[src/rtl/text_box_scheduler.sv]
// Text overlay controller: collects a string into a shadow buffer over a
// valid/ready port, publishes it to the overlay on the next new-frame pulse,
// and bounces the text box around the active area one step per frame.
module text_box_scheduler #(
   parameter int COLUMNS  = 13,
   parameter int H_ACTIVE = 1280,
   parameter int V_ACTIVE = 720,
   parameter int BOX_W    = 104,
   parameter int BOX_H    = 16,
   parameter int X_INIT   = 100,
   parameter int Y_INIT   = 100,
   parameter int STEP_X   = 2,
   parameter int STEP_Y   = 1,
   parameter int X_W      = 11,
   parameter int Y_W      = 10
) (
   input  logic                       i_clk,
   input  logic                       i_rst,
   input  logic                       i_nf,
   input  logic                       i_run,
   input  logic                       i_wr_valid,
   output logic                       o_wr_ready,
   input  logic [$clog2(COLUMNS)-1:0] i_wr_index,
   input  logic [7:0]                 i_wr_char,
   input  logic                       i_wr_last,
   output logic [COLUMNS*8-1:0]       o_characters,
   output logic [X_W-1:0]             o_x,
   output logic [Y_W-1:0]             o_y,
   output logic                       o_en,
   output logic                       o_pending
);

   localparam logic [COLUMNS*8-1:0] BLANK = {COLUMNS{8'h20}};

   // Motion limits and steps, widened by one bit so the overshoot test cannot wrap.
   localparam logic [X_W:0]   X_MAX    = (X_W+1)'(H_ACTIVE - BOX_W);
   localparam logic [X_W:0]   X_STEP   = (X_W+1)'(STEP_X);
   localparam logic [X_W-1:0] X_STEP_N = X_W'(STEP_X);
   localparam logic [Y_W:0]   Y_MAX    = (Y_W+1)'(V_ACTIVE - BOX_H);
   localparam logic [Y_W:0]   Y_STEP   = (Y_W+1)'(STEP_Y);
   localparam logic [Y_W-1:0] Y_STEP_N = Y_W'(STEP_Y);

   typedef enum logic {FILL, PEND} state_t;

   state_t                 state;
   state_t                 state_nxt;
   logic                   commit;
   logic                   hs;
   logic [COLUMNS*8-1:0]   shadow;

   logic                   dir_x;
   logic                   dir_y;
   logic [X_W-1:0]         x_nxt;
   logic [Y_W-1:0]         y_nxt;
   logic                   dir_x_nxt;
   logic                   dir_y_nxt;
   logic [X_W:0]           x_ext;
   logic [X_W:0]           x_sum;
   logic [Y_W:0]           y_ext;
   logic [Y_W:0]           y_sum;

   // Ready is only ever high in FILL, so a handshake implies FILL.
   assign hs = i_wr_valid & o_wr_ready;

   // Next-state: the last character arms a commit; the next frame pulse performs it.
   always_comb begin
      state_nxt = state;
      commit    = 1'b0;
      case (state)
         FILL: begin
            if (hs && i_wr_last) state_nxt = PEND;
         end
         PEND: begin
            if (i_nf) begin
               state_nxt = FILL;
               commit    = 1'b1;
            end
         end
         default: state_nxt = FILL;
      endcase
   end

   // State register.
   always_ff @(posedge i_clk or posedge i_rst) begin
      if (i_rst) state <= FILL;
      else       state <= state_nxt;
   end

   // Horizontal bounce: clamp to the edge on overshoot and reverse.
   always_comb begin
      x_ext     = {1'b0, o_x};
      x_sum     = x_ext + X_STEP;
      x_nxt     = o_x;
      dir_x_nxt = dir_x;
      if (dir_x) begin
         if (x_sum > X_MAX) begin
            x_nxt     = X_MAX[X_W-1:0];
            dir_x_nxt = 1'b0;
         end else begin
            x_nxt     = x_sum[X_W-1:0];
         end
      end else begin
         if (x_ext < X_STEP) begin
            x_nxt     = '0;
            dir_x_nxt = 1'b1;
         end else begin
            x_nxt     = o_x - X_STEP_N;
         end
      end
   end

   // Vertical bounce, same rule as horizontal.
   always_comb begin
      y_ext     = {1'b0, o_y};
      y_sum     = y_ext + Y_STEP;
      y_nxt     = o_y;
      dir_y_nxt = dir_y;
      if (dir_y) begin
         if (y_sum > Y_MAX) begin
            y_nxt     = Y_MAX[Y_W-1:0];
            dir_y_nxt = 1'b0;
         end else begin
            y_nxt     = y_sum[Y_W-1:0];
         end
      end else begin
         if (y_ext < Y_STEP) begin
            y_nxt     = '0;
            dir_y_nxt = 1'b1;
         end else begin
            y_nxt     = o_y - Y_STEP_N;
         end
      end
   end

   // Handshake flags track the upcoming state so they line up with it.
   always_ff @(posedge i_clk or posedge i_rst) begin
      if (i_rst) begin
         o_wr_ready <= 1'b0;
         o_pending  <= 1'b0;
      end else begin
         o_wr_ready <= (state_nxt == FILL);
         o_pending  <= (state_nxt == PEND);
      end
   end

   // Shadow buffer: out-of-range columns are accepted but discarded.
   always_ff @(posedge i_clk or posedge i_rst) begin
      if (i_rst) begin
         shadow <= BLANK;
      end else if (hs && (int'(i_wr_index) < COLUMNS)) begin
         shadow[int'(i_wr_index)*8 +: 8] <= i_wr_char;
      end
   end

   // Displayed string and enable change only on a frame boundary.
   always_ff @(posedge i_clk or posedge i_rst) begin
      if (i_rst) begin
         o_characters <= BLANK;
         o_en         <= 1'b0;
      end else if (commit) begin
         o_characters <= shadow;
         o_en         <= 1'b1;
      end
   end

   // Box position steps once per frame while running.
   always_ff @(posedge i_clk or posedge i_rst) begin
      if (i_rst) begin
         o_x   <= X_W'(X_INIT);
         o_y   <= Y_W'(Y_INIT);
         dir_x <= 1'b1;
         dir_y <= 1'b1;
      end else if (i_nf && i_run) begin
         o_x   <= x_nxt;
         o_y   <= y_nxt;
         dir_x <= dir_x_nxt;
         dir_y <= dir_y_nxt;
      end
   end

endmodule

[config.mk]
export PLATFORM = ihp-sg13g2
export DESIGN_NAME = text_box_scheduler
export DESIGN_NICKNAME = d
export VERILOG_FILES = /design/src/rtl/text_box_scheduler.sv
export SDC_FILE = /design/constraint.sdc
export NUM_CORES = 1
export LEC_CHECK = 0
export BUFFER_PORTS_ARGS = -buffer_cell sg13g2_buf_2
export CAP_MARGIN = 20
export CORE_UTILIZATION = 55
export DETAILED_ROUTE_END_ITERATION = 10
export GPL_ROUTABILITY_DRIVEN = 0
export PLACE_DENSITY = 0.79
export SETUP_SLACK_MARGIN = 0.1
export SLEW_MARGIN = 20
export SYNTH_ARGS = -nofsm -noshare
export SYNTH_HDL_FRONTEND = slang
export SYNTH_SLANG_ARGS = --single-unit
[constraint.sdc]
create_clock -name i_clk -period 10.7 [get_ports i_clk]
set_input_delay 0.535 -clock i_clk [delete_from_list [all_inputs] [get_ports i_clk]]
set_output_delay 0.535 -clock i_clk [all_outputs]
set_load 0.01 [all_outputs]
==> impl_results.md, run 1 <==
* Outcome: finished clean
* Fin Clk Skew at 0.00999 ns
* Total CTS buffers at 39
* Final Cycle Share at 17.8%
* Routed wire length at 32,700 microns
* Sequential share of power at 57.7%
* Sequential fraction of the synthesis area at 61.7%
* Power share of the combinational group at 16.0%
* Core ar. at 33,200 sq um
* Int Pwr at 0.00230 W
* CP Data Required Time at 10.81 ns
* Max Root-Sink Buffers at 3
* Largest net degree at the start of global routing at 9
* First-pass GRT wire length at 50,200 microns
* Die area at 47,700 sq um
* CP arrival at 2.01 ns
* Min-Delay Path Class: flop to flop
* Post-route setup TNS at 0 ns
* Final Critical Period at 1.90 ns
* Die height at 218 microns
* Cells after Synth at 859
* Post-Syn Area at 18,500 sq um
* Max-slew headroom at 80.9%
* Element type at the critical path end: async pin
* Net Sw Frac at 20.2%
* Type of the worst setup path: input pin to async pin
* Antenna viol nets, final at 0
* Metal4 WL at 996 microns
* Metal2 wire length at 17,400 microns
* Antenna violations before repair at 0
* CTS Sinks at 233
* Post-CTS Hold Buffers at 0
* Tot Pwr at 0.00289 W
* H-tree levels at 3
* Area leader, netlist: dfrbpq_1
* Area contributors post-synth: dfrbpq_1, mux2_1, o21ai_1
* Synth Register Bits at 233
* Yosys top cell area share at 61.7%
* Layout cell share with drive strength beyond 1 at 19.4%
* CP max stage delay at 0.24 ns
* Yosys warns at 1
* Gr usage total at 8.92%
* WL/cell at 30.6 microns
* Via count at 6,845
* Max Cap Viol at 0
* CTS tree: built
* Pre-antenna DRT Iters at 4
* Via density at 6.41
* Delay-heaviest family, CP: buffers and inverters
* Synth cell types at 36
* Synth top cells by count: dfrbpq_1, mux2_1, o21ai_1
* DRT iter0 DRCs at 295
* Clk slew on worst S/H paths at 0.02 ns
* Pleak at 901 nW
* Synthesized net count at 877
* Vias in the first global route at 7,000
* Main synth FF type: dfrbpq_1
* RSZ-0062 raised after global routing: no
* Hpwl dp at 24,700 microns
* Post-CTS Setup Repair Bufs at 0
* Psw at 0.000583 W
* Critical path, cell by cell: buf_2, inv_1, buf_1, buf_1, buf_1, buf_1, buf_1, buf_1
* Tapcell count at 0
* Peak VDD IR at 9.86 mV
* Syn avg cell area at 21.5 sq um
* Crit path buffers/inverters at 8
* # rows at 48
* Post-cts sizing count at 0
* # port buffers at 144
* Starting Density at 55.7%
* Worst skew pair latency at 0.29 ns
* Antenna cells at 0
* Root Buffer: buf_8
* Die Width at 218 microns
* Io pins at 146
* Pwr dens at 135 nW/um^2
* Setup-failing EPs final at 0
* Critical Path Source Type: input pin
* Max FO, Critical Path at 8
* Maximum clock frequency at 0.525 GHz
* Remaining DRCs at 0
* Clock share of power at 26.3%
* Max Slew Vio Count at 0
* Final hold viol count at 0
* Total congestion overflow at 0
* Worst-Margin Slew at 0.479 ns
* Final layout net count at 1,084
* Cell with the most instances after synthesis: dfrbpq_1
* Metal3 routed WL at 14,300 microns
* Most used cell, CP: buf_1
* CP max-delay cell: buf_1
* P&R area growth vs syn at 15.7%
* Pins over their fanout limit at 0
-- area by class of cell --
cell class	instances	area, sq um
clock inverters	1	5.44
clock buffers	42	1710
fillers	1529	11800
flip-flops and latches	233	11400
repair buffers	234	1960
multi-input cells	508	6030
tie cells	1	7.26
inverters	49	267
-- path summary, 6_finish.rpt --
kind / startpoint / cells past startpoint / slack [ns] / endpoint
worst max-delay path: i_rst / 8 / 8.80 / o_characters[47]
worst min-delay path: shadow[31] / 2 / 0.28 / shadow[31]
worst max register to register: o_pending / 5 / 9.27 / o_characters[19]
worst min register to register: shadow[31] / 2 / 0.28 / shadow[31]
max in group i_clk: i_nf / 6 / 9.15 / o_characters[19]
min in group asynchronous: i_rst / 2 / 0.56 / o_x[9]
-- worst min-delay path: stages (launching register included) --
cell	delay (ns)
dfrbpq_1	0.17
nand2_1	0.04
o21ai_1	0.04
-- sequential cells by signal (all words and copies together), names as in the netlist, 10 cells and up --
| name | count |
|---|---|
| shadow | 104 |
| o_characters | 104 |
| o_x | 10 |
| o_y | 10 |
-- power groups by stage --
| stage | Combinational [W] | Clock [W] | Sequential, W |
|---|---|---|---|
| final | 0.000463 | 0.000760 | 0.00167 |
| after global routing | 0.000508 | 0.000796 | 0.00169 |
| after CTS | 0.000470 | 0.000766 | 0.00167 |
| after detailed placement | 0.000466 | 0 | 0.00168 |
| after global placement | 0.000457 | 0 | 0.00167 |
| after floorplan | 0.000267 | 0 | 0.00168 |
-- stage by stage --
stage / worst slack (ns) / util, % / cells / hold WS (ns) / instance area [sq um]
final: 8.80 / 64.5 / 1068 / 0.281 / 21400
after global routing: 8.69 / 64.5 / 1068 / 0.291 / 21400
after CTS: 8.80 / 64.5 / 1068 / 0.284 / 21400
after floorplan: 6.02 / - / 859 / 0.262 / 18500
after detailed placement: 8.52 / 59.3 / 1025 / 0.276 / 19700
after global placement: 8.56 / 59.3 / 1025 / 0.271 / 19700
-- cells by family (layout without fill, tap and decap cells) --
logic type             after synthesis  after routing  share of synthesized area (%)
and+or+nand+nor                    230            230                           11.2
DFF                                233            233                           61.7
muxes                              148            148                           14.5
AOI/OAI and AO/OA                  130            130                           6.84
other                                1              1                         0.0393
buffers and inverters              117            326                           5.61
-- layout by cell type (no fill, tap or decap), drive strengths merged, types with 14 or more instances in the layout --
| master | synthesis | layout |
|---|---|---|
| a21oi | 20 | 20 |
| and2 | 14 | 14 |
| buf | 68 | 276 |
| dfrbpq | 233 | 233 |
| inv | 49 | 50 |
| mux2 | 148 | 148 |
| nand2 | 87 | 87 |
| nand3 | 23 | 23 |
| nor2 | 34 | 34 |
| nor3 | 16 | 16 |
| o21ai | 88 | 88 |
-- routing by layer --
| metal | track usage (%) | share of wire [%] | vias up |
|---|---|---|---|
| Metal5 | 0 | 0.064 | - |
| Metal2 | 22.9 | 53 | 3152 |
| Metal1 | - | - | 3540 |
| Metal4 | 0 | 3.0 | 3 |
| Metal3 | 13.7 | 44 | 150 |
Power figures use the tool's default switching activity.
==> run 2, diff against run 1 <==
- ABC_AREA: unset -> 1
- PLACE_DENSITY: 0.79 -> 0.8
- clock period: 10.7 -> 1.85 ns (I/O delays scaled with it)
==> impl_results.md, run 2 <==
* Antenna cells at 0 (unchanged)
* Via count at 7,558 (was 6,845)
* Int Pwr at 0.0145 W (was 0.00230 W)
* Core ar. at 32,200 sq um (was 33,200 sq um)
* Pre-antenna DRT Iters at 4 (unchanged)
* Die height at 217 microns (was 218 microns)
* WHS Path Cells at 2 (unchanged)
* CP Data Required Time at 2.02 ns (was 10.81 ns)
* Max-slew headroom at 81.1% (was 80.9%)
* Power share of the combinational group at 20.3% (was 16.0%)
* Most frequent cells in the layout: dfrbpq_1, nand2_1, buf_2, o21ai_1, inv_1 (was dfrbpq_1, mux2_1, buf_2, buf_1, o21ai_1)
* Max Root-Sink Buffers at 3 (unchanged)
* Final core utilization at 67.3% (was 64.5%)
* RSZ-0062 raised after global routing: no (unchanged)
* Maximum clock frequency at 0.628 GHz
* Synthesized net count at 1,013 (was 877)
* P&R area growth vs syn at 19.2% (was 15.7%)
* Area leader, netlist: dfrbpq_1 (unchanged)
* # port buffers at 144 (unchanged)
* Net Sw Frac at 23.0% (was 20.2%)
* Post-route setup TNS at 0 ns (unchanged)
* Worst R2R Setup Slack at 0.26 ns (was 9.27 ns)
* Remaining DRCs at 0 (unchanged)
* Peak VDD IR at 8.86 mV (was 9.86 mV)
* CTS tree: built (unchanged)
* H-tree levels at 3 (unchanged)
* Metal4 WL at 751 microns (was 996 microns)
* Max Slew Vio Count at 0 (unchanged)
* Hold_sp: i_wr_char[5] (was shadow[31])
* Hpwl dp at 26,100 microns (was 24,700 microns)
* Worst setup startpoint: o_x[1] (was i_rst)
* Io pins at 146 (unchanged)
* Root Buffer: buf_8 (unchanged)
* Cell with the most instances after synthesis: dfrbpq_1 (unchanged)
* Worst-Margin Slew at 0.474 ns (was 0.479 ns)
* Crit Reg-Reg Startpoint: o_x[1] (was o_pending)
* DP Area at 19,900 sq um (was 19,700 sq um)
* Pleak at 821 nW (was 901 nW)
* Tapcell count at 0 (unchanged)
* Element type at the critical path end: flop (was async pin)
* Vias in the first global route at 7,898 (was 7,000)
* Main synth FF type: dfrbpq_1 (unchanged)
* Fin Clk Skew at 0.0112 ns (was 0.00999 ns)
* Post-Syn Area at 18,200 sq um (was 18,500 sq um)
* Area contributors post-synth: dfrbpq_1, o21ai_1, nand2_1 (was dfrbpq_1, mux2_1, o21ai_1)
* Final hold viol count at 0 (unchanged)
* CTS Sinks at 233 (unchanged)
* Antenna viol nets, final at 0 (unchanged)
* Sequential share of power at 56.3% (was 57.7%)
* Min-Delay Path Class: input pin to flop (was flop to flop)
* Final Cycle Share at 86.0%
* Largest net degree at the start of global routing at 9 (unchanged)
* Starting Density at 56.4% (was 55.7%)
* Via density at 6.04 (was 6.41)
* Max FO, Critical Path at 6 (was 8)
* Die Width at 217 microns (was 218 microns)
* Syn avg cell area at 18.3 sq um (was 21.5 sq um)
* R2R Path End: o_x[6] (was o_characters[19])
* Antenna violations before repair at 0 (unchanged)
* Final layout net count at 1,267 (was 1,084)
* Post-cts sizing count at 0 (unchanged)
* Final Critical Period at 1.59 ns
* Clock share of power at 23.4% (was 26.3%)
* Synth cell types at 27 (was 36)
* Cells after Synth at 995 (was 859)
* Layout cell share with drive strength beyond 1 at 18.5% (was 19.4%)
* First-pass GRT wire length at 54,700 microns (was 50,200 microns)
* Sequential fraction of the synthesis area at 62.7% (was 61.7%)
* Worst skew pair latency at 0.30 ns (was 0.29 ns)
* Synth top cells by count: dfrbpq_1, nand2_1, o21ai_1 (was dfrbpq_1, mux2_1, o21ai_1)
* Type of the worst setup path: flop to flop (was input pin to async pin)
* Routed wire length at 35,000 microns (was 32,700 microns)
* Worst r2r path cells at 11 (was 5)
* Synth Register Bits at 233 (unchanged)
* Clk slew on worst S/H paths at 0.03 ns (was 0.02 ns)
* Hold endpoint: shadow[61] (was shadow[31])
* Die area at 47,000 sq um (was 47,700 sq um)
* Critical Path Source Type: flop (was input pin)
* Yosys top cell area share at 62.7% (was 61.7%)
* CP arrival at 1.76 ns (was 2.01 ns)
* Final Cell Area at 21,700 sq um (was 21,400 sq um)
* Total CTS buffers at 39 (unchanged)
* Max Cap Viol at 0 (unchanged)
* Top Registers: o_characters (104), shadow (104) (unchanged)
* Metal3 routed WL at 15,700 microns (was 14,300 microns)
* Yosys warns at 1 (unchanged)
* Commonest non-fill, non-tap cell in the layout: dfrbpq_1 (unchanged)
* Metal2 wire length at 18,500 microns (was 17,400 microns)
* WL/cell at 27.9 microns (was 30.6 microns)
* Pwr dens at 870 nW/um^2 (was 135 nW/um^2)
* DRT iter0 DRCs at 405 (was 295)
* Outcome: finished clean (unchanged)
* Psw at 0.00434 W (was 0.000583 W)
* # rows at 47 (was 48)
* Setup-failing EPs final at 0 (unchanged)
* Pins over their fanout limit at 0 (unchanged)
* Total congestion overflow at 0 (unchanged)
* Gr usage total at 9.79% (was 8.92%)
[run 2: cell count changes in the layout (fill, tap and decap cells not counted), moves of 10 or more]
cell / change
nand2_1: +80
a21oi_1: +21
nor2_2: +13
o21ai_1: +47
inv_1: +58
buf_2: +10
and2_1: -14
nor2_1: +48
buf_1: +14
xnor2_1: +17
mux2_1: -92
nand3_1: +28
[run 2: what timing repair did]
action,in CTS,in global routing
hold buffers,4,0
setup buffers,0,4
endpoints found under the setup margin,0,6
hold endpoints to repair,4,0
[run 2: worst max-delay path: stages, from the launching register on]
cell and delay [ns]:
dfrbpq_1 0.22, nor2_2 0.12, nand2_2 0.08, nor2_2 0.09, nand3_1 0.19, nor3_2 0.17
nand3_1 0.26, nand2_2 0.13, nor2_1 0.07, nor2_2 0.05, nand2_1 0.06, nand2_1 0.03
[run 2: worst max path at each step]
stage                         to  depth (start not counted)
after floorplan            dir_x                          1
after global placement    o_x[7]                         10
after detailed placement  o_x[3]                         10
after CTS                 o_x[3]                         10
after global routing      o_x[5]                         11
final                     o_x[6]                         11
[run 2: power by group through the flow]
stage,logic (W),clock network [W],registers (W)
6_report,0.00382,0.00442,0.0106
5_1_grt,0.00426,0.00463,0.0108
4_1_cts,0.00384,0.00445,0.0106
3_5_place_dp,0.00380,0,0.0107
3_3_place_gp,0.00368,0,0.0106
2_1_floorplan,0.00216,0,0.0106
[run 2: layout make-up]
type / instances / area, sq um
Sequential cell: 233 / 11400
Fill cell: 1485 / 10500
Multi-Input combinational cell: 599 / 5700
Timing Repair Buffer: 263 / 2230
Clock buffer: 42 / 1710
Inverter: 112 / 626
Tie cell: 1 / 7.26
Clock inverter: 1 / 5.44
[run 2: cell families after synthesis]
kind of cell    Yosys count  synth area share, %
simple gates            347                 15.4
flops                   233                 62.7
compound gates          179                 9.00
buf+inv                 162                 5.91
mux                      56                 5.58
xor+xnor                 17                 1.36
other cells               1               0.0399
[run 2: through the flow]
stage	power, W	hold WS, ns	setup WS (ns)	cells
finish	0.0189	0.0376	0.258	1251
global route	0.0197	0.0233	0.101	1251
CTS	0.0189	0.0175	0.241	1247
detailed placement	0.0145	0.276	0.252	1200
global placement	0.0143	0.270	0.369	1200
floorplan	0.0128	0.196	0.525	995
[run 2: layer usage]
metal	track usage, %	part of all wire, %
Metal3	15.7	45
Metal4	0.0558	2.1
Metal2	24.4	53
Metal5	0	0.072
==> run 3, diff against run 2 <==
- CELL_PAD_IN_SITES_DETAIL_PLACEMENT: unset -> 1
- CELL_PAD_IN_SITES_GLOBAL_PLACEMENT: unset -> 1
- CORE_UTILIZATION: 55 -> 46
- PLACE_DENSITY: 0.8 -> unset
- PLACE_DENSITY_LB_ADDON: unset -> 0.1
==> impl_results.md, run 3 (synthesis gave the netlist of run 2 again) <==
* Metal4 WL at 169 microns (was 751 microns)
* Power share of the combinational group at 20.4% (was 20.3%)
* Final layout net count at 1,268 (was 1,267)
* Clock share of power at 23.4% (about the same)
* Pins over their fanout limit at 0 (unchanged)
* Most used cell, CP: nand3_1 (was nor2_2)
* Total congestion overflow at 0 (unchanged)
* Pwr dens at 869 nW/um^2 (was 870 nW/um^2)
* Net Sw Frac at 22.9% (was 23.0%)
* Via density at 5.97 (was 6.04)
* DP Area at 19,900 sq um (about the same)
* DRT iter0 DRCs at 359 (was 405)
* Top Registers: o_characters (104), shadow (104) (unchanged)
* Final Cycle Share at 85.7% (was 86.0%)
* CP max-delay cell: dfrbpq_1 (was nand3_1)
* Remaining DRCs at 0 (unchanged)
* Area of the multi-input gates at 5700 sq um (unchanged)
* WL/cell at 29.3 microns (was 27.9 microns)
* Vias in the first global route at 8,176 (was 7,898)
* Max Slew Vio Count at 0 (unchanged)
* Metal2 wire length at 19,400 microns (was 18,500 microns)
* DR top layer: Metal4 (was Metal5)
* Type of the worst setup path: flop to flop (unchanged)
* CP max stage delay at 0.25 ns (was 0.26 ns)
* Cell count along the critical path at 10 (was 11)
* Worst-Margin Slew at 0.560 ns (was 0.474 ns)
* # port buffers at 144 (unchanged)
* Worst setup startpoint: o_x[4] (was o_x[1])
* Maximum clock frequency at 0.631 GHz (was 0.628 GHz)
* Setup crit end: o_x[9] (was o_x[6])
* Most frequent cells in the layout: dfrbpq_1, nand2_1, buf_2, o21ai_1, inv_1 (unchanged)
* Core ar. at 39,000 sq um (was 32,200 sq um)
* Int Pwr at 0.0146 W (was 0.0145 W)
* Fin Clk Skew at 0.00524 ns (was 0.0112 ns)
* Gr usage total at 8.88% (was 9.79%)
* Final Cell Area at 21,700 sq um (about the same)
* Max-slew headroom at 77.7% (was 81.1%)
* Die area at 54,700 sq um (was 47,000 sq um)
* Outcome: finished clean (unchanged)
* Worst R2R Setup Slack at 0.26 ns (about the same)
* Delay-heaviest family, CP: simple AND/OR/NAND/NOR gates (unchanged)
* Max Cap Viol at 0 (unchanged)
* Final hold viol count at 0 (unchanged)
* Io pins at 146 (unchanged)
* Min-Delay Path Class: input pin to flop (unchanged)
* CTS tree: built (unchanged)
* Root Buffer: buf_8 (unchanged)
* Crit Reg-Reg Startpoint: o_x[4] (was o_x[1])
* P&R area growth vs syn at 19.4% (was 19.2%)
* CTS Sinks at 233 (unchanged)
* Antenna viol nets, final at 0 (unchanged)
* Crit path buffers/inverters at 2 (was 0)
* Register Area at 11,400 sq um (unchanged)
* First-pass GRT wire length at 57,300 microns (was 54,700 microns)
* Commonest non-fill, non-tap cell in the layout: dfrbpq_1 (unchanged)
* Psw at 0.00433 W (was 0.00434 W)
* RSZ-0062 raised after global routing: no (unchanged)
* Hpwl dp at 28,100 microns (was 26,100 microns)
* Via count at 7,475 (was 7,558)
* Die Width at 234 microns (was 217 microns)
* Layout cell share with drive strength beyond 1 at 18.4% (was 18.5%)
* Max Root-Sink Buffers at 3 (unchanged)
* Element type at the critical path end: flop (unchanged)
* # rows at 52 (was 47)
* Pre-antenna DRT Iters at 4 (unchanged)
* Critical path, cell by cell: nand2_1, nor2_2, nand3_1, nor3_2, nand3_1, nand3_1, buf_4, buf_1, nand4_1, a21oi_1 (was nor2_2, nand2_2, nor2_2, nand3_1, nor3_2, nand3_1, nand2_2, nor2_1, nor2_2, nand2_1, nand2_1)
* Worst skew pair latency at 0.29 ns (was 0.30 ns)
* Filler Cells Inserted at 2,457 (was 1,485)
* R2R Path End: o_x[9] (was o_x[6])
* Routed wire length at 36,700 microns (was 35,000 microns)
* Metal3 routed WL at 17,100 microns (was 15,700 microns)
* Largest net degree at the start of global routing at 9 (unchanged)
* CP Data Required Time at 2.01 ns (was 2.02 ns)
* Critical Path Source Type: flop (unchanged)
* Total CTS buffers at 39 (unchanged)
* Setup-failing EPs final at 0 (unchanged)
* Starting Density at 46.7% (was 56.4%)
* Sequential share of power at 56.2% (was 56.3%)
* Antenna cells at 0 (unchanged)
* Final Critical Period at 1.59 ns (about the same)
* Tapcell count at 0 (unchanged)
* Max FO, Critical Path at 6 (unchanged)
* Worst r2r path cells at 10 (was 11)
* Clk slew on worst S/H paths at 0.03 ns (about the same)
* H-tree levels at 3 (unchanged)
* Pleak at 1110 nW (was 821 nW)
* Antenna violations before repair at 0 (unchanged)
* CP arrival at 1.75 ns (was 1.76 ns)
* Die height at 234 microns (was 217 microns)
* Post-route setup TNS at 0 ns (unchanged)
* Peak VDD IR at 34.7 mV (was 8.86 mV)
run 3: cell types whose count changed in the layout (fill, tap and decap cells not counted), sizes merged:
cell,previous run,this run
buf,301,302
run 3: power groups by stage:
stage	Sequential (W)	Clock (W)	Combinational, W
final	0.0106	0.00443	0.00385
after global routing	0.0108	0.00467	0.00434
after CTS	0.0106	0.00448	0.00393
after detailed placement	0.0107	0	0.00389
after global placement	0.0106	0	0.00380
after floorplan	0.0106	0	0.00216
run 3: metrics by stage:
stage / utilization [%] / total power (W) / cells / hold slack (ns) / worst slack, ns
2_1_floorplan: - / 0.0128 / 995 / 0.196 / 0.525
3_3_place_gp: 51.1 / 0.0144 / 1203 / 0.271 / 0.301
3_5_place_dp: 51.1 / 0.0146 / 1203 / 0.276 / 0.198
4_1_cts: 55.7 / 0.0191 / 1250 / 0.0281 / 0.195
5_1_grt: 55.8 / 0.0198 / 1252 / 0.0279 / 0.124
6_report: 55.8 / 0.0189 / 1252 / 0.0404 / 0.265
run 3: layer usage:
layer,global-route usage (%),up-vias
Metal1,-,3934
Metal2,21.3,3494
Metal3,14.9,47
Metal4,0,0
Metal5,0,-
run 3: final cells by class:
type                            instances  share of cell area (%)
Clock buffer                           42                    7.87
Clock inverter                          1                  0.0250
Inverter                              112                    2.88
Multi-Input combinational cell        599                    26.2
Sequential cell                       233                    52.5
Tie cell                                1                  0.0334
Timing Repair Buffer                  264                    10.5
run 3: worst min path at each step:
stage	from	to	slack [ns]	cells after the start
after floorplan	i_wr_char[0]	shadow[72]	0.20	2
after global placement	o_en	o_en	0.27	1
after detailed placement	o_en	o_en	0.28	1
after CTS	i_wr_char[4]	shadow[76]	0.03	3
after global routing	i_wr_char[5]	shadow[53]	0.03	2
final	i_wr_char[5]	shadow[29]	0.04	2
run 3: repair_timing:
| action | CTS | global route |
|---|---|---|
| setup endpoints to repair | 0 | 5 |
| endpoints found under the hold margin | 4 | 0 |
| hold buffers | 4 | 0 |
| gates resized for setup | 0 | 0 |
| setup buffers | 0 | 2 |
